===== src/rtl/multicycle_controller.sv =====
// multicycle_controller: FETCH/DECODE/EXEC/MEM/WB sequencer with memory handshake, traps and retire counter
module multicycle_controller #(
  parameter int OPC_W    = 6,
  parameter int ALU_OP_W = 3,
  parameter int MEM_TMO  = 16,
  parameter int CNT_W    = 16
) (
  input  logic                clk,
  input  logic                rst_n,
  input  logic [OPC_W-1:0]    opc,
  input  logic                zero_flag,
  input  logic                mem_ack,
  output logic                ir_write,
  output logic [ALU_OP_W-1:0] alu_op,
  output logic                alu_src_const,
  output logic                mem_read,
  output logic                mem_write,
  output logic                rf_wr_en,
  output logic                rf_in_mem,
  output logic                rf_dst_r2,
  output logic                pc_write,
  output logic [1:0]          pc_src,
  output logic                halt,
  output logic [1:0]          err_code,
  output logic [CNT_W-1:0]    retired
);
  localparam int TMO_W = $clog2(MEM_TMO);
  typedef enum logic [2:0] {S_FETCH, S_DECODE, S_EXEC, S_MEM, S_WB, S_HALT} state_t;
  state_t              state_q, state_d;
  logic [OPC_W-1:0]    opc_q, opc_d;
  logic [TMO_W-1:0]    cnt_q, cnt_d;
  logic [1:0]          err_q, err_d;
  logic [CNT_W-1:0]    ret_q, ret_d;
  logic [3:0]          cls;
  logic                is_r, is_i, is_mem, is_ld, is_cj, is_bnz, is_jmp, is_ill;
  logic                ir_c, asc_c, mrd_c, mwr_c, rfw_c, rfm_c, dst_c, pcw_c;
  logic [ALU_OP_W-1:0] alu_c;
  logic [1:0]          psrc_c;
  assign cls    = opc_q[OPC_W-1 -: 4];
  assign is_r   = cls[3:2] == 2'b00;
  assign is_i   = cls[3:2] == 2'b01;
  assign is_mem = cls == 4'b1000;
  assign is_ld  = opc_q[OPC_W-5];
  assign is_cj  = cls[3:1] == 3'b101;
  assign is_bnz = cls[0];
  assign is_jmp = cls == 4'b1100;
  assign is_ill = !(is_r || is_i || is_mem || is_cj || is_jmp);
  // next state, trap/timeout bookkeeping and per-state Moore strobes
  always_comb begin
    state_d = state_q;
    opc_d   = opc_q;
    cnt_d   = cnt_q;
    err_d   = err_q;
    ir_c    = 1'b0;
    alu_c   = '0;
    asc_c   = 1'b0;
    mrd_c   = 1'b0;
    mwr_c   = 1'b0;
    rfw_c   = 1'b0;
    rfm_c   = 1'b0;
    dst_c   = 1'b0;
    pcw_c   = 1'b0;
    psrc_c  = 2'b00;
    case (state_q)
      S_FETCH: begin
        ir_c    = 1'b1;
        opc_d   = opc;
        state_d = S_DECODE;
      end
      S_DECODE: begin
        state_d = is_ill ? S_HALT : S_EXEC;
        err_d   = is_ill ? 2'b01 : err_q;
      end
      S_EXEC: begin
        alu_c   = (is_r || is_i) ? opc_q[ALU_OP_W-1:0] : '0;
        asc_c   = is_i || is_mem;
        pcw_c   = is_cj || is_jmp;
        psrc_c  = is_jmp ? 2'b10 : (is_cj && (is_bnz ^ zero_flag)) ? 2'b01 : 2'b00;
        state_d = is_mem ? S_MEM : (is_cj || is_jmp) ? S_FETCH : S_WB;
      end
      S_MEM: begin
        asc_c   = 1'b1;
        mrd_c   = is_ld;
        mwr_c   = !is_ld;
        state_d = mem_ack ? S_WB : (cnt_q == TMO_W'(MEM_TMO - 1)) ? S_HALT : S_MEM;
        err_d   = (!mem_ack && cnt_q == TMO_W'(MEM_TMO - 1)) ? 2'b10 : err_q;
        cnt_d   = (state_d == S_MEM) ? cnt_q + TMO_W'(1) : '0;
      end
      S_WB: begin
        rfw_c   = !is_mem || is_ld;
        rfm_c   = is_mem && is_ld;
        dst_c   = is_mem && is_ld;
        pcw_c   = 1'b1;
        state_d = S_FETCH;
      end
      S_HALT: state_d = S_HALT;
      default: state_d = S_FETCH;
    endcase
    ret_d = ret_q + CNT_W'(pcw_c);
  end
  // state register; reset wins over every state including MEM wait and HALT
  always_ff @(posedge clk) begin
    if (!rst_n) begin
      state_q <= S_FETCH;
      opc_q   <= '0;
      cnt_q   <= '0;
      err_q   <= 2'b00;
      ret_q   <= '0;
    end else begin
      state_q <= state_d;
      opc_q   <= opc_d;
      cnt_q   <= cnt_d;
      err_q   <= err_d;
      ret_q   <= ret_d;
    end
  end
  // strobes are masked while reset is held so the datapath stays idle even though the state already sits in FETCH
  assign ir_write      = rst_n && ir_c;
  assign alu_op        = rst_n ? alu_c : '0;
  assign alu_src_const = rst_n && asc_c;
  assign mem_read      = rst_n && mrd_c;
  assign mem_write     = rst_n && mwr_c;
  assign rf_wr_en      = rst_n && rfw_c;
  assign rf_in_mem     = rst_n && rfm_c;
  assign rf_dst_r2     = rst_n && dst_c;
  assign pc_write      = rst_n && pcw_c;
  assign pc_src        = rst_n ? psrc_c : 2'b00;
  assign halt          = state_q == S_HALT;
  assign err_code      = err_q;
  assign retired       = ret_q;
endmodule


===== config.mk =====
export PLATFORM = ihp-sg13g2
export DESIGN_NAME = multicycle_controller
export DESIGN_NICKNAME = d
export VERILOG_FILES = /design/src/rtl/multicycle_controller.sv
export SDC_FILE = /design/constraint.sdc
export NUM_CORES = 1
export LEC_CHECK = 0
export BUFFER_PORTS_ARGS = -buffer_cell sg13g2_buf_2
export CAP_MARGIN = 15
export CORE_MARGIN = 24
export CORE_UTILIZATION = 50
export CTS_CLUSTER_DIAMETER = 80
export CTS_CLUSTER_SIZE = 7
export DETAILED_ROUTE_END_ITERATION = 16
export PLACE_DENSITY_LB_ADDON = 0.15
export SLEW_MARGIN = 20
export SYNTH_ARGS = -nofsm -noshare
export SYNTH_HDL_FRONTEND = slang
export SYNTH_SLANG_ARGS = --single-unit

===== constraint.sdc =====
create_clock -name clk -period 1.2 [get_ports clk]
set_clock_uncertainty 0.1 [all_clocks]
set_input_delay 0.12 -clock clk [delete_from_list [all_inputs] [get_ports clk]]
set_output_delay 0.12 -clock clk [all_outputs]
set_load 0.05 [all_outputs]

===== ihp-sg13g2_excerpts/config.mk =====
# From ihp-sg13g2/config.mk (excerpt)
# A value set with ?= is a default, which the design's own settings replace.
export DONT_USE_CELLS += \
sg13g2_lgcp_1 \
sg13g2_sighold \
sg13g2_slgcp_1 \
sg13g2_dfrbp_2
export MIN_ROUTING_LAYER    ?= Metal2
export MAX_ROUTING_LAYER    ?= Metal5

===== ihp-sg13g2_excerpts/tech.lef =====
# From ihp-sg13g2/lef/sg13g2_tech.lef (excerpt)
LAYER Metal1
  TYPE ROUTING ;
  DIRECTION HORIZONTAL ;
  PITCH 0.42 ;
  WIDTH 0.16 ;
END Metal1
LAYER Metal2
  TYPE ROUTING ;
  DIRECTION VERTICAL ;
  PITCH 0.48 ;
  WIDTH 0.20 ;
END Metal2
LAYER Metal3
  TYPE ROUTING ;
  DIRECTION HORIZONTAL ;
  PITCH 0.42 ;
  WIDTH 0.20 ;
END Metal3
LAYER Metal4
  TYPE ROUTING ;
  DIRECTION VERTICAL ;
  PITCH 0.48 ;
  WIDTH 0.20 ;
END Metal4
LAYER Metal5
  TYPE ROUTING ;
  DIRECTION HORIZONTAL ;
  PITCH 0.42 ;
  WIDTH 0.20 ;
END Metal5
# From ihp-sg13g2/lef/sg13g2_stdcell.lef (excerpt)
SITE CoreSite
  CLASS CORE ;
  SIZE 0.48 BY 3.78 ;
END CoreSite

===== ihp-sg13g2_excerpts/setRC.tcl =====
# From ihp-sg13g2/setRC.tcl (excerpt)
# Resistance in kohm and capacitance in pF, per um of wire. Final timing uses extracted values instead.
set_layer_rc -layer Metal2 -resistance 2.53519E-03 -capacitance 1.69121E-04
set_layer_rc -layer Metal3 -resistance 1.54329E-03 -capacitance 1.82832E-04
set_layer_rc -layer Metal4 -resistance 6.31424E-04 -capacitance 1.66454E-04
set_layer_rc -layer Metal5 -resistance 6.84051E-04 -capacitance 8.57431E-05
set_wire_rc -signal -resistance 2.07259E-03 -capacitance 1.73072E-04
set_wire_rc -clock -resistance 2.48603E-03 -capacitance 1.44812E-04

===== ihp-sg13g2_excerpts/cells.lib =====
/* An excerpt, not the whole library; the values are those that the flow read. It holds, for a
   selection of cell families, the type with the most instances after synthesis of run 1. Some cells
   of the worst setup path after synthesis of run 1 are included. Delay tables are given for some
   arcs of that path. Further tables are examples, with their first few index points only. Other
   cells, attributes and tables are omitted. */
/* ihp-sg13g2/lib/sg13g2_stdcell_typ_1p20V_25C.lib */
library (sg13g2_stdcell_typ_1p20V_25C) {
  delay_model : table_lookup;
  capacitive_load_unit (1,pf);
  leakage_power_unit : "1pW";
  time_unit : "1ns";
  voltage_unit : "1V";
  input_threshold_pct_fall : 50;
  input_threshold_pct_rise : 50;
  nom_temperature : 25;
  nom_voltage : 1.2;
  output_threshold_pct_fall : 50;
  output_threshold_pct_rise : 50;
  slew_lower_threshold_pct_fall : 20;
  slew_lower_threshold_pct_rise : 20;
  slew_upper_threshold_pct_fall : 80;
  slew_upper_threshold_pct_rise : 80;
  operating_conditions (sg13g2_stdcell_typ_1p20V_25C) {
    process : 1;
    temperature : 25;
    voltage : 1.2;
  }
  power_lut_template (POWER_7x7ds1) {
    variable_1 : input_transition_time;
    variable_2 : total_output_net_capacitance;
  }
  lu_table_template (TIMING_DELAY_7x7ds1) {
    variable_1 : input_net_transition;
    variable_2 : total_output_net_capacitance;
  }
  power_lut_template (passive_POWER_7x1ds1) {
    variable_1 : input_transition_time;
  }
  cell (sg13g2_a21oi_1) {
    area : 9.072;
    cell_leakage_power : 114.477;
    pin (Y) {
      direction : "output";
      function : "!((A1*A2)+B1)";
      max_capacitance : 0.3;
      internal_power () {
        related_pin : "B1";
        rise_power (POWER_7x7ds1) {
          index_1 ("0.0186, 0.0966, 0.174");
          index_2 ("0.001, 0.0234");
          values ( \
            "0.00220478, 0.00264468", \
            "0.00214634, 0.00240001", \
            "0.00229774, 0.00232475" \
          );
        }
      }
    }
    pin (A1) {
      direction : "input";
      capacitance : 0.00301392;
    }
    pin (A2) {
      direction : "input";
      capacitance : 0.00304949;
    }
    pin (B1) {
      direction : "input";
      capacitance : 0.00287829;
    }
  }
  cell (sg13g2_buf_1) {
    area : 7.2576;
    pin (X) {
      direction : "output";
      function : "A";
      max_capacitance : 0.3;
      timing () {
        related_pin : "A";
        timing_sense : positive_unate;
        timing_type : combinational;
        cell_rise (TIMING_DELAY_7x7ds1) {
          index_1 ("0.0186, 0.0966, 0.174, 0.3294, 0.6408, 1.263, 2.5074");
          index_2 ("0.001, 0.0234, 0.039, 0.0648, 0.108, 0.18, 0.3");
          values ( \
            "0.0497009, 0.115315, 0.158891, 0.230819, 0.350969, 0.551218, 0.884669", \
            "0.0829743, 0.149228, 0.192875, 0.26469, 0.385024, 0.585176, 0.91895", \
            "0.103788, 0.170779, 0.214343, 0.286279, 0.406452, 0.606907, 0.940268", \
            "0.132908, 0.202704, 0.246186, 0.317797, 0.437829, 0.63809, 0.971759", \
            "0.172056, 0.249008, 0.292117, 0.363637, 0.483223, 0.683356, 1.01661", \
            "0.224761, 0.315172, 0.358203, 0.429152, 0.5489, 0.747993, 1.08054", \
            "0.295565, 0.406667, 0.45348, 0.525325, 0.64542, 0.845755, 1.1786" \
          );
        }
      }
    }
    pin (A) {
      direction : "input";
      capacitance : 0.00226339;
    }
  }
  cell (sg13g2_dfrbpq_1) {
    area : 48.9888;
    cell_leakage_power : 510.516;
    pin (Q) {
      direction : "output";
      function : "IQ";
      max_capacitance : 0.3;
      timing () {
        related_pin : "CLK";
        timing_sense : non_unate;
        timing_type : rising_edge;
        cell_rise (TIMING_DELAY_7x7ds1) {
          index_1 ("0.0186, 0.0966, 0.174, 0.3294, 0.6408, 1.263, 2.5074");
          index_2 ("0.001, 0.0234, 0.039, 0.0648, 0.108, 0.18, 0.3");
          values ( \
            "0.156312, 0.221556, 0.264872, 0.336742, 0.456284, 0.655461, 0.98727", \
            "0.193883, 0.259702, 0.303134, 0.374646, 0.494267, 0.693571, 1.02603", \
            "0.219552, 0.28525, 0.328671, 0.400172, 0.519756, 0.718981, 1.05283", \
            "0.258003, 0.323679, 0.367198, 0.438686, 0.558207, 0.75734, 1.0894", \
            "0.313349, 0.378983, 0.422406, 0.494019, 0.613563, 0.812697, 1.14462", \
            "0.389671, 0.455303, 0.498808, 0.570266, 0.689911, 0.889149, 1.22102", \
            "0.492522, 0.55849, 0.601935, 0.673454, 0.793027, 0.992345, 1.32417" \
          );
        }
      }
    }
    pin (CLK) {
      direction : "input";
      capacitance : 0.00276968;
      internal_power () {
        rise_power (passive_POWER_7x1ds1) {
          index_1 ("0.0186, 0.0966");
          values ( \
            "0.0110468, 0.0106605" \
          );
        }
      }
    }
    pin (D) {
      direction : "input";
      capacitance : 0.00141962;
    }
    pin (RESET_B) {
      direction : "input";
      capacitance : 0.00508666;
    }
    ff (IQ,IQN) {
      clear : "RESET_B'";
      clocked_on : "CLK";
      next_state : "D";
    }
  }
  cell (sg13g2_nor2_1) {
    area : 7.2576;
    cell_leakage_power : 82.9235;
    pin (Y) {
      direction : "output";
      function : "!(A+B)";
      max_capacitance : 0.3;
    }
    pin (A) {
      direction : "input";
      capacitance : 0.00304068;
    }
    pin (B) {
      direction : "input";
      capacitance : 0.00291906;
    }
  }
  cell (sg13g2_nor3_1) {
    area : 9.072;
    pin (Y) {
      direction : "output";
      function : "!(A+B+C)";
      max_capacitance : 0.3;
      timing () {
        related_pin : "B";
        timing_sense : negative_unate;
        timing_type : combinational;
        cell_rise (TIMING_DELAY_7x7ds1) {
          index_1 ("0.0186, 0.0966, 0.174, 0.3294, 0.6408, 1.263, 2.5074");
          index_2 ("0.001, 0.0234, 0.039, 0.0648, 0.108, 0.18, 0.3");
          values ( \
            "0.0713288, 0.270165, 0.406929, 0.632144, 1.00944, 1.63824, 2.68612", \
            "0.0964829, 0.298894, 0.436026, 0.66196, 1.03993, 1.66866, 2.71678", \
            "0.112423, 0.325133, 0.462346, 0.688677, 1.06671, 1.69619, 2.74478", \
            "0.133441, 0.375226, 0.51581, 0.743072, 1.12124, 1.75103, 2.80035", \
            "0.161297, 0.45986, 0.614888, 0.851935, 1.23404, 1.86441, 2.91316", \
            "0.203621, 0.587076, 0.772111, 1.03961, 1.44614, 2.08793, 3.13766", \
            "0.268895, 0.768212, 1.00489, 1.33168, 1.80298, 2.50073, 3.58586" \
          );
        }
      }
    }
    pin (A) {
      direction : "input";
      capacitance : 0.00301098;
    }
    pin (B) {
      direction : "input";
      capacitance : 0.00302226;
    }
    pin (C) {
      direction : "input";
      capacitance : 0.00289876;
    }
  }
}

# --- The excerpt's cells in the synthesized netlist of run 1 ---
synth_cell_usage:
  columns: ["cell", "count", "area_um2"]
  rows:
  - ["dfrbpq_1", 31, 1518.7]
  - ["nor2_1", 25, 181.4]
  - ["a21oi_1", 21, 190.5]
  - ["nor3_1", 12, 108.9]
  - ["buf_1", 5, 36.3]
  - ["other types (30)", 124, 1324.4]
  - ["total", 218, 3360.2]

# --- Slew, load and delay along the worst setup path after synthesis of run 1 ---
# OpenSTA, ideal clock, no wires.
synth_path_start:
  path_kind: "reg2out"
  launch_clock_arrival_ns: 0.0000
synth_path_arcs:
  columns: ["cell", "arc", "edges", "in_slew_ns", "output_load_pF", "cell_delay_ns"]
  rows:
  - ["dfrbpq_1", "CLK to Q", "rise to rise", 0.0000, 0.0023, 0.1511]
  - ["buf_1", "A to X", "rise to rise", 0.0221, 0.0298, 0.1347]
  - ["nand3_1", "B to Y", "rise to fall", 0.1294, 0.0150, 0.1806]
  - ["nor3_1", "B to Y", "fall to rise", 0.1532, 0.0523, 0.5718]
  - ["buf_1", "A to X", "rise to rise", 0.6719, 0.0500, 0.3259]
synth_path_end:
  arrival_time_ns: 1.3641
  t_required_ns: 0.9800
  path_slack_ns: -0.3841

==> results of run 1 <==
==> cells by family after synthesis <==
group	count (synthesis)	synth area share (%)
simple gates	112	30.5
buf+inv	25	7.29
compound gates	33	9.45
xor+xnor	12	5.18
other cells	1	0.216
mux	4	2.21
flops	31	45.2
==> worst reg2reg max path, stage delays in order, from the launching register on <==
cell,delay [ps]
dfrbpq_2,200
buf_2,100
inv_4,30
a221oi_1,160
buf_4,140
buf_1,90
buf_8,90
buf_2,90
nor4_2,50
xnor2_1,120
nor2_1,50
==> final cells by class <==
type	count	area (µm²)	area share [%]
Clock inverter	1	5.44	0.111
Inverter	12	70.8	1.44
Sequential cell	31	1540	31.5
Clock buffer	15	174	3.55
Tie cell	31	225	4.59
Multi-Input combinational cell	161	1790	36.6
Timing Repair Buffer	97	1090	22.3
==> layer usage <==
metal   track usage [%]  vias up
Metal3             8.75       38
Metal5                0        -
Metal2             16.3      833
Metal4                0        0
Metal1                -     1000
==> worst min-delay path by stage <==
stage / to / from / slack (ps) / cells past startpoint
floorplan: cnt_q[2] / rst_n / 110 / 1
global placement: err_code[1] / err_code[1] / 180 / 2
detailed placement: err_code[1] / err_code[1] / 190 / 2
CTS: cnt_q[0] / mem_ack / 70 / 4
global route: cnt_q[0] / mem_ack / 90 / 4
finish: cnt_q[0] / mem_ack / 80 / 4
==> sequential cells by signal (all words and copies together) (netlist names) <==
name and count:
cnt_q 4, err_code 2, opc_q 6, retired 16, state_q 3
==> cell usage in the layout, fill, tap and decap left out, types with 7 or more instances in the layout <==
cell	count
buf_1	35
dfrbpq_1	18
and2_1	9
buf_8	14
o21ai_1	7
buf_2	45
nor4_2	12
tiehi	31
nand2_1	15
a21oi_1	19
xnor2_1	12
dfrbpq_2	13
nor2_1	21
inv_1	12
nand2b_1	8
nor3_2	8
buf_4	12
nand3_1	12
==> power by group <==
group,internal [mW],switching [mW]
combinational,0.307,0.373
sequential,1.48,0.0436
clock,0.332,0.259
==> timing repair <==
| item | CTS | global route |
|---|---|---|
| endpoints found under the setup margin | 14 | 37 |
| endpoints found under the hold margin | 6 | 0 |
| pin swaps | 6 | 13 |
| setup buffers | 6 | 8 |
| gates resized for setup | 40 | 24 |
| hold buffers | 6 | 0 |
| cloned | 0 | 0 |
==> metrics.txt, run 1 <==
Yosys top cell by area=dfrbpq_1; R2R Setup Slk=-140 ps; layout cell share with drive strength beyond 1=34.5%; Hold Worst Slack=79.0 ps; Worst path depth=10; DRC viols=0; syn avg cell area=15.4 µm²; outcome=finished with violations; Yosys warning total=1; Tapcells=0; Die X=130 µm; maximum fanout along the worst path=6; total power=2.80 mW; DP Worst Slack=-60.0 ps; Final period util=112%; Worst Tran Pin Value=180 ps; Finished Cell Area=4900 µm²; Total Nets Final=353; Max stage delay on crit path=200 ps; max-fanout violation count=0; dpl hpwl=5.15 mm; Final min period=1340 ps; Worst Setup Path Type=flip-flop to flip-flop; Via density=5.38; Critical Path End Type=flip-flop; Worst-path clk slew=40 ps; Placed Cells=312; worst-path cell chain=buf_2 -> inv_4 -> a221oi_1 -> buf_4 -> buf_1 -> buf_8 -> buf_2 -> nor4_2 -> xnor2_1 -> nor2_1; # port buffers=41; Top Metal Used=Metal4; peak supply drop=8.62 mV; share of the synthesized area in the top cell type=45.2%; DR vias=1871; CTS Buf Count=9; Worst R2R Start=state_q[1]; most used cell, CP=buf_2; total wire length=7.47 mm; CTS tree=built; Top FF cell, synth=dfrbpq_1; FF-to-FF End=retired[2]; final setup fails=27; startpoint types=flip-flop; Crit path buffers/inverters=6; grt ovf=0; most frequent cell after synthesis=dfrbpq_1; Max Cap Viol=0; placed cell areas=4160 µm²; H-tree levels=3; fillers=293; area added between synthesis and finish=45.8%; flops & latches, synth=31; CTS Sinks=31; max-slew violations=0; WL Metal3=3.05 mm; pin count of the biggest net entering global routing=9; Post-Syn Area=3360 µm²; Core Util, Final=75.7%; vias in the first global route=1853; CTS Buffer Depth=2; sequential area share after synthesis=45.2%; Final ANT Viol Nets=0; Rows=21; Slew Limit Headroom=92.8%; Worst Setup SP=state_q[1]; Slowest-stage cell, CP=dfrbpq_2; CP top delay family=buffers and inverters; main area contributors after synthesis=dfrbpq_1, a21oi_1, nor2_1; Setup TNS Final=-2240 ps; global-route wire length before repair=11.8 mm; worst setup margin=-139 ps; ant diodes=0; failing checks=setup timing; fmax=0.747 GHz; Metal2 WL=4.27 mm; RePlAce Congestion=0.533; First-pass DRT Iterations=4; Lkg Pwr=132 nW; Initial Util=51.9%; core box area=6480 µm²; GRT Resource Usage Total=6.04%; Die ar.=16900 µm²; Die Y=130 µm; worst-skew pair later-pin latency=220 ps; R2R cell count=10; Unique masters post-synth=35; CP arrival=1340 ps; WL Metal4=150 µm; initial antenna violation count=0; PwrDens=571 nW/µm²; type of the most critical hold path=primary input to flip-flop; routed len/inst=21.5 µm; I/O pins=42; Cells after Synth=218; top post-synthesis cells by count=dfrbpq_1, nor2_1, a21oi_1; endpoints failing hold=0; Data required, critical path=1200 ps; crit path to=retired[2]; fin cells=348; DRT iter0 DRCs=139; RSZ-0062 raised after global routing=true; Clk Tree Root Cell=buf_4
Power figures use the tool's default switching activity.
==> run 2: changes to the inputs <==
--- a/config.mk
+++ b/config.mk
@@ -7,9 +7,10 @@
 export LEC_CHECK = 0
 export BUFFER_PORTS_ARGS = -buffer_cell sg13g2_buf_2
 export CAP_MARGIN = 15
+export CORE_ASPECT_RATIO = 0.7
 export CORE_MARGIN = 24
 export CORE_UTILIZATION = 50
-export CTS_CLUSTER_DIAMETER = 80
+export CTS_CLUSTER_DIAMETER = 40
 export CTS_CLUSTER_SIZE = 7
 export DETAILED_ROUTE_END_ITERATION = 16
 export PLACE_DENSITY_LB_ADDON = 0.15
==> metrics.txt, run 2 (same netlist as run 1, synthesis figures left out) <==
Clk Tree Root Cell=buf_4 (unchanged); grt ovf=0 (unchanged); Placed Cells=317 (was 312); layout cell share with drive strength beyond 1=37.6% (was 34.5%); fillers=236 (was 293); Clk pwr share=20.1% (was 21.2%); H-tree levels=3 (unchanged); CTS Buffer Depth=2 (unchanged); max reg flops=16 (unchanged); worst-path cell chain=buf_1 -> buf_8 -> nor2b_2 -> buf_1 -> a21oi_2 -> buf_2 -> buf_8 -> nor4_2 -> nand2b_1 -> a21oi_2 (was buf_2 -> inv_4 -> a221oi_1 -> buf_4 -> buf_1 -> buf_8 -> buf_2 -> nor4_2 -> xnor2_1 -> nor2_1); commonest cells after routing, fill and taps aside=buf_2, buf_1, tiehi (unchanged); core box area=6290 µm² (was 6480 µm²); final setup fails=30 (was 27); CP arrival=1410 ps (was 1340 ps); DRC viols=0 (unchanged); CTS Buf Count=9 (unchanged); P_sw=0.741 mW (was 0.676 mW); Gate power share=28.1% (was 24.3%); worst-skew pair later-pin latency=220 ps (about the same); Seq. cell area=1550 µm² (was 1540 µm²); maximum fanout along the worst path=6 (unchanged); Worst R2R Start=state_q[1] (unchanged); Critical Path End Type=flip-flop (unchanged); pin count of the biggest net entering global routing=9 (unchanged); Hold Crit Endpoint=cnt_q[0] (unchanged); Hold Path Cell Cnt=4 (unchanged); Die Y=117 µm (was 130 µm); PwrDens=573 nW/µm² (was 571 nW/µm²); CTS tree=built (unchanged); most common cell after layout, fill and taps aside=buf_2 (unchanged); DRT iter0 DRCs=131 (was 139); peak supply drop=9.60 mV (was 8.62 mV); startpoint types=flip-flop (unchanged); Slew Limit Headroom=91.4% (was 92.8%); # port buffers=41 (unchanged); Final ANT Viol Nets=0 (unchanged); GRT Resource Usage Total=6.65% (was 6.04%); total wire length=9.30 mm (was 7.47 mm); Worst Tran Pin Value=217 ps (was 180 ps); Final period util=118% (was 112%); dpl hpwl=5.59 mm (was 5.15 mm); failing checks=setup timing (unchanged); FF-to-FF End=retired[14] (was retired[2]); outcome=finished with violations (unchanged); max-fanout violation count=0 (unchanged); CTS Sinks=31 (unchanged); hold_sp=mem_ack (unchanged); DR vias=2047 (was 1871); I/O pins=42 (unchanged); Sw Share=25.1% (was 24.2%); fin cells=364 (was 348); R2R cell count=10 (unchanged); RePlAce Congestion=0.554 (was 0.533); First-pass DRT Iterations=4 (unchanged); Die X=146 µm (was 130 µm); Rows=17 (was 21); global-route wire length before repair=12.9 mm (was 11.8 mm); Max stage delay on crit path=210 ps (was 200 ps); Data required, critical path=1200 ps (about the same); Via density=5.62 (was 5.38); fmax=0.708 GHz (was 0.747 GHz); Max Cap Viol=0 (unchanged); Worst-path clk slew=50 ps (was 40 ps); Multi-input gate area=1830 µm² (was 1790 µm²); Setup TNS Final=-3340 ps (was -2240 ps); routed len/inst=25.5 µm (was 21.5 µm); RSZ-0062 raised after global routing=true (unchanged); Die ar.=17000 µm² (was 16900 µm²); Tapcells=0 (unchanged); Int Pwr=2.21 mW (was 2.12 mW); endpoints failing hold=0 (unchanged); Final min period=1410 ps (was 1340 ps); ant diodes=0 (unchanged); Lkg Pwr=114 nW (was 132 nW); Total Nets Final=370 (was 353); worst setup margin=-211 ps (was -139 ps); initial antenna violation count=0 (unchanged); R2R Setup Slk=-210 ps (was -140 ps); Worst Setup Path Type=flip-flop to flip-flop (unchanged); Flop pwr share=51.8% (was 54.5%); Initial Util=53.4% (was 51.9%); max-slew violations=0 (unchanged); vias in the first global route=1980 (was 1853); area added between synthesis and finish=53.1% (was 45.8%); type of the most critical hold path=primary input to flip-flop (unchanged); Slowest-stage cell, CP=dfrbpq_2 (unchanged)
run 2: critical path, delay by kind of cell (launching register included):
family / cells / cell delay (ps)
and+or+nand+nor: 3 / 410
buffers and inverters: 5 / 450
AOI/OAI and AO/OA: 2 / 120
DFF: 1 / 210
run 2: timing repair:
action	CTS	global route
setup buffers	14	16
hold buffers	6	0
pin swaps	8	30
hold endpoints to repair	6	0
endpoints found under the setup margin	25	39
resized for setup	44	48
run 2: final cells by class:
cell class                 instances  share of cell area (%)
multi-input combinational        161                    35.5
sequential                        31                    30.1
clock inverter                     1                   0.106
clock buffer                      14                    3.24
timing repair buffer             114                    25.3
tie                               31                    4.37
inverter                          12                    1.38
run 2: worst max-delay path by stage:
stage | from | endpoint | slack, ps | cells after the start
6_report | state_q[1] | retired[14] | -210 | 10
5_1_grt | state_q[1] | retired[14] | -260 | 10
4_1_cts | state_q[1] | pc_src[0] | -110 | 5
3_5_place_dp | state_q[1] | retired[2] | -40 | 6
3_3_place_gp | state_q[1] | retired[3] | 20 | 6
2_1_floorplan | state_q[0] | pc_src[0] | -190 | 4
run 2: per-layer routing:
layer / global-route usage (%) / routed length, µm / vias up
Metal1: - / - / 1022
Metal2: 16.5 / 4870 / 937
Metal3: 10.6 / 3820 / 86
Metal4: 0.106 / 608 / 2
Metal5: 0 / 5 / -
run 2: power by group through the flow:
stage | sequential, mW | clock, mW | combinational (mW)
after floorplan | 1.52 | 0 | 0.397
after global routing | 1.54 | 0.639 | 0.882
final | 1.53 | 0.593 | 0.828
after detailed placement | 1.54 | 0 | 0.516
after CTS | 1.52 | 0.597 | 0.620
after global placement | 1.54 | 0 | 0.508
run 2: metrics by stage:
stage | utilization, % | power (mW) | hold WS (ps) | setup slack, ps | cell area [µm²]
5_1_grt | 81.8 | 3.06 | 71.0 | -263 | 5150
2_1_floorplan | - | 1.92 | 107 | -186 | 3670
3_5_place_dp | 66.7 | 2.05 | 193 | -44.3 | 4200
3_3_place_gp | 66.7 | 2.04 | 186 | 17.0 | 4200
4_1_cts | 76.3 | 2.74 | 50.4 | -115 | 4800
6_report | 81.8 | 2.95 | 69.3 | -211 | 5150
==> run 3: changes to the inputs <==
==> constraint.sdc (replaced) <==
create_clock -name clk -period 1.2 [get_ports clk]
set_clock_uncertainty 0.1 [all_clocks]
set_input_delay 0.06 -clock clk [delete_from_list [all_inputs] [get_ports clk]]
set_output_delay 0.06 -clock clk [all_outputs]
set_load 0.05 [all_outputs]
==> metrics.txt, run 3 (same netlist as run 1, synthesis figures left out) <==
Flop pwr share=54.2% (was 51.8%); DR vias=1983 (was 2047); initial antenna violation count=0 (unchanged); Max Cap Viol=0 (unchanged); CTS Buffer Depth=2 (unchanged); Gate power share=24.5% (was 28.1%); core box area=6290 µm² (unchanged); RSZ-0062 raised after global routing=true (unchanged); worst-path cell chain=nor2b_2 -> buf_1 -> a21oi_2 -> nor3_2 -> and2_2 -> buf_8 (was buf_1 -> buf_8 -> nor2b_2 -> buf_1 -> a21oi_2 -> buf_2 -> buf_8 -> nor4_2 -> nand2b_1 -> a21oi_2); fmax=0.760 GHz (was 0.708 GHz); placed cell areas=4170 µm² (was 4200 µm²); GRT Resource Usage Total=6.72% (was 6.65%); Sw Share=25.2% (was 25.1%); type of the most critical hold path=primary input to flip-flop (unchanged); DRT iter0 DRCs=169 (was 131); First-pass DRT Iterations=4 (unchanged); Max stage delay on crit path=200 ps (was 210 ps); outcome=finished with violations (unchanged); maximum fanout along the worst path=6 (unchanged); Worst Setup Path Type=flip-flop to primary output (was flip-flop to flip-flop); dpl hpwl=5.59 mm (about the same); pin count of the biggest net entering global routing=9 (unchanged); Worst-path clk slew=40 ps (was 50 ps); Worst Tran Pin Value=234 ps (was 217 ps); Setup TNS Final=-1860 ps (was -3340 ps); fin cells=359 (was 364); startpoint types=flip-flop (unchanged); CTS Sinks=31 (unchanged); endpoints failing hold=0 (unchanged); Via density=5.52 (was 5.62); CTS Buf Count=9 (unchanged); fillers=283 (was 236); R2R Setup Slk=-110 ps (was -210 ps); Clk Tree Root Cell=buf_4 (unchanged); # port buffers=41 (unchanged); CP arrival=1160 ps (was 1410 ps); worst setup margin=-116 ps (was -211 ps); grt ovf=0 (unchanged); Critical Path End Type=primary output (was flip-flop); Int Pwr=2.11 mW (was 2.21 mW); I/O pins=42 (unchanged); Die ar.=17000 µm² (unchanged); Finished Cell Area=4950 µm² (was 5150 µm²); Clk pwr share=21.3% (was 20.1%); Final min period=1320 ps (was 1410 ps); Die Y=117 µm (unchanged); most common cell after layout, fill and taps aside=buf_1 (was buf_2); max-fanout violation count=0 (unchanged); Initial Util=53.4% (unchanged); P_sw=0.710 mW (was 0.741 mW); final setup fails=29 (was 30); max-slew violations=0 (unchanged); Slowest-stage cell, CP=dfrbpq_2 (unchanged); peak supply drop=9.92 mV (was 9.60 mV); Tapcells=0 (unchanged); Final ANT Viol Nets=0 (unchanged); Rows=17 (unchanged); commonest cells after routing, fill and taps aside=buf_1, buf_2, tiehi (was buf_2, buf_1, tiehi); layout cell share with drive strength beyond 1=32.3% (was 37.6%); RePlAce Congestion=0.549 (was 0.554); PwrDens=570 nW/µm² (was 573 nW/µm²); max reg flops=16 (unchanged); DRC viols=0 (unchanged); Total Nets Final=365 (was 370); worst-skew pair later-pin latency=230 ps (was 220 ps); Lkg Pwr=116 nW (was 114 nW); H-tree levels=3 (unchanged); ant diodes=0 (unchanged); CTS tree=built (unchanged); vias in the first global route=1944 (was 1980); Die X=146 µm (unchanged); global-route wire length before repair=12.6 mm (was 12.9 mm); Final period util=110% (was 118%); Slew Limit Headroom=90.7% (was 91.4%); total wire length=8.71 mm (was 9.30 mm); area added between synthesis and finish=47.2% (was 53.1%); routed len/inst=24.3 µm (was 25.5 µm); Data required, critical path=1040 ps (was 1200 ps); failing checks=setup timing (unchanged); Placed Cells=316 (was 317)
run 3: final cells by class:
cell class                 instances  area [µm²]  area share [%]
sequential                        31        1540            31.2
clock inverter                     1        5.44           0.110
multi-input combinational        161        1780            36.1
tie                               31         225            4.55
inverter                          12        70.8            1.43
clock buffer                      14         167            3.37
timing repair buffer             109        1150            23.3
run 3: layer usage:
| metal | wire (µm) | share of wire (%) | track usage [%] | vias up |
|---|---|---|---|---|
| Metal5 | 0 | 0 | 0 | - |
| Metal4 | 469 | 5.4 | 0.160 | 0 |
| Metal3 | 3610 | 41 | 10.6 | 78 |
| Metal2 | 4630 | 53 | 16.9 | 889 |
| Metal1 | - | - | - | 1016 |
run 3: power by group through the flow:
| stage | Sequential (mW) | Combinational [mW] | Clock [mW] |
|---|---|---|---|
| floorplan | 1.52 | 0.396 | 0 |
| global placement | 1.53 | 0.509 | 0 |
| detailed placement | 1.53 | 0.518 | 0 |
| CTS | 1.52 | 0.580 | 0.614 |
| global route | 1.53 | 0.737 | 0.658 |
| finish | 1.53 | 0.690 | 0.600 |
run 3: repair_timing:
action                                  4_1_cts  5_1_grt
cloned                                        0        0
setup buffers                                 8       12
gates resized for setup                      34       24
endpoints found under the setup margin       21       36
pin swaps                                    13       16
endpoints found under the hold margin         7        0
hold buffers                                  8        0
run 3: final timing paths:
kind         cells after the start           to   startpoint
max reg2reg                      7  retired[10]   state_q[2]
min reg2reg                      2  err_code[1]  err_code[1]
max                              6     pc_write   state_q[1]
min                              3     cnt_q[2]        rst_n
run 3: critical path, delay by kind of cell, from the launching register on:
| family | cells | cell delay (ps) |
|---|---|---|
| AOI/OAI and AO/OA | 1 | 140 |
| buffers and inverters | 2 | 190 |
| DFF | 1 | 200 |
| and+or+nand+nor | 3 | 380 |
run 3: metrics by stage:
stage	hold slack, ps	setup slack [ps]	utilization (%)	power [mW]
after global placement	130	-30.0	66.3	2.04
after CTS	47.2	-78.2	75.1	2.72
after global routing	53.9	-198	78.6	2.92
after floorplan	46.5	-126	-	1.92
after detailed placement	132	-48.1	66.3	2.05
final	57.4	-116	78.6	2.82
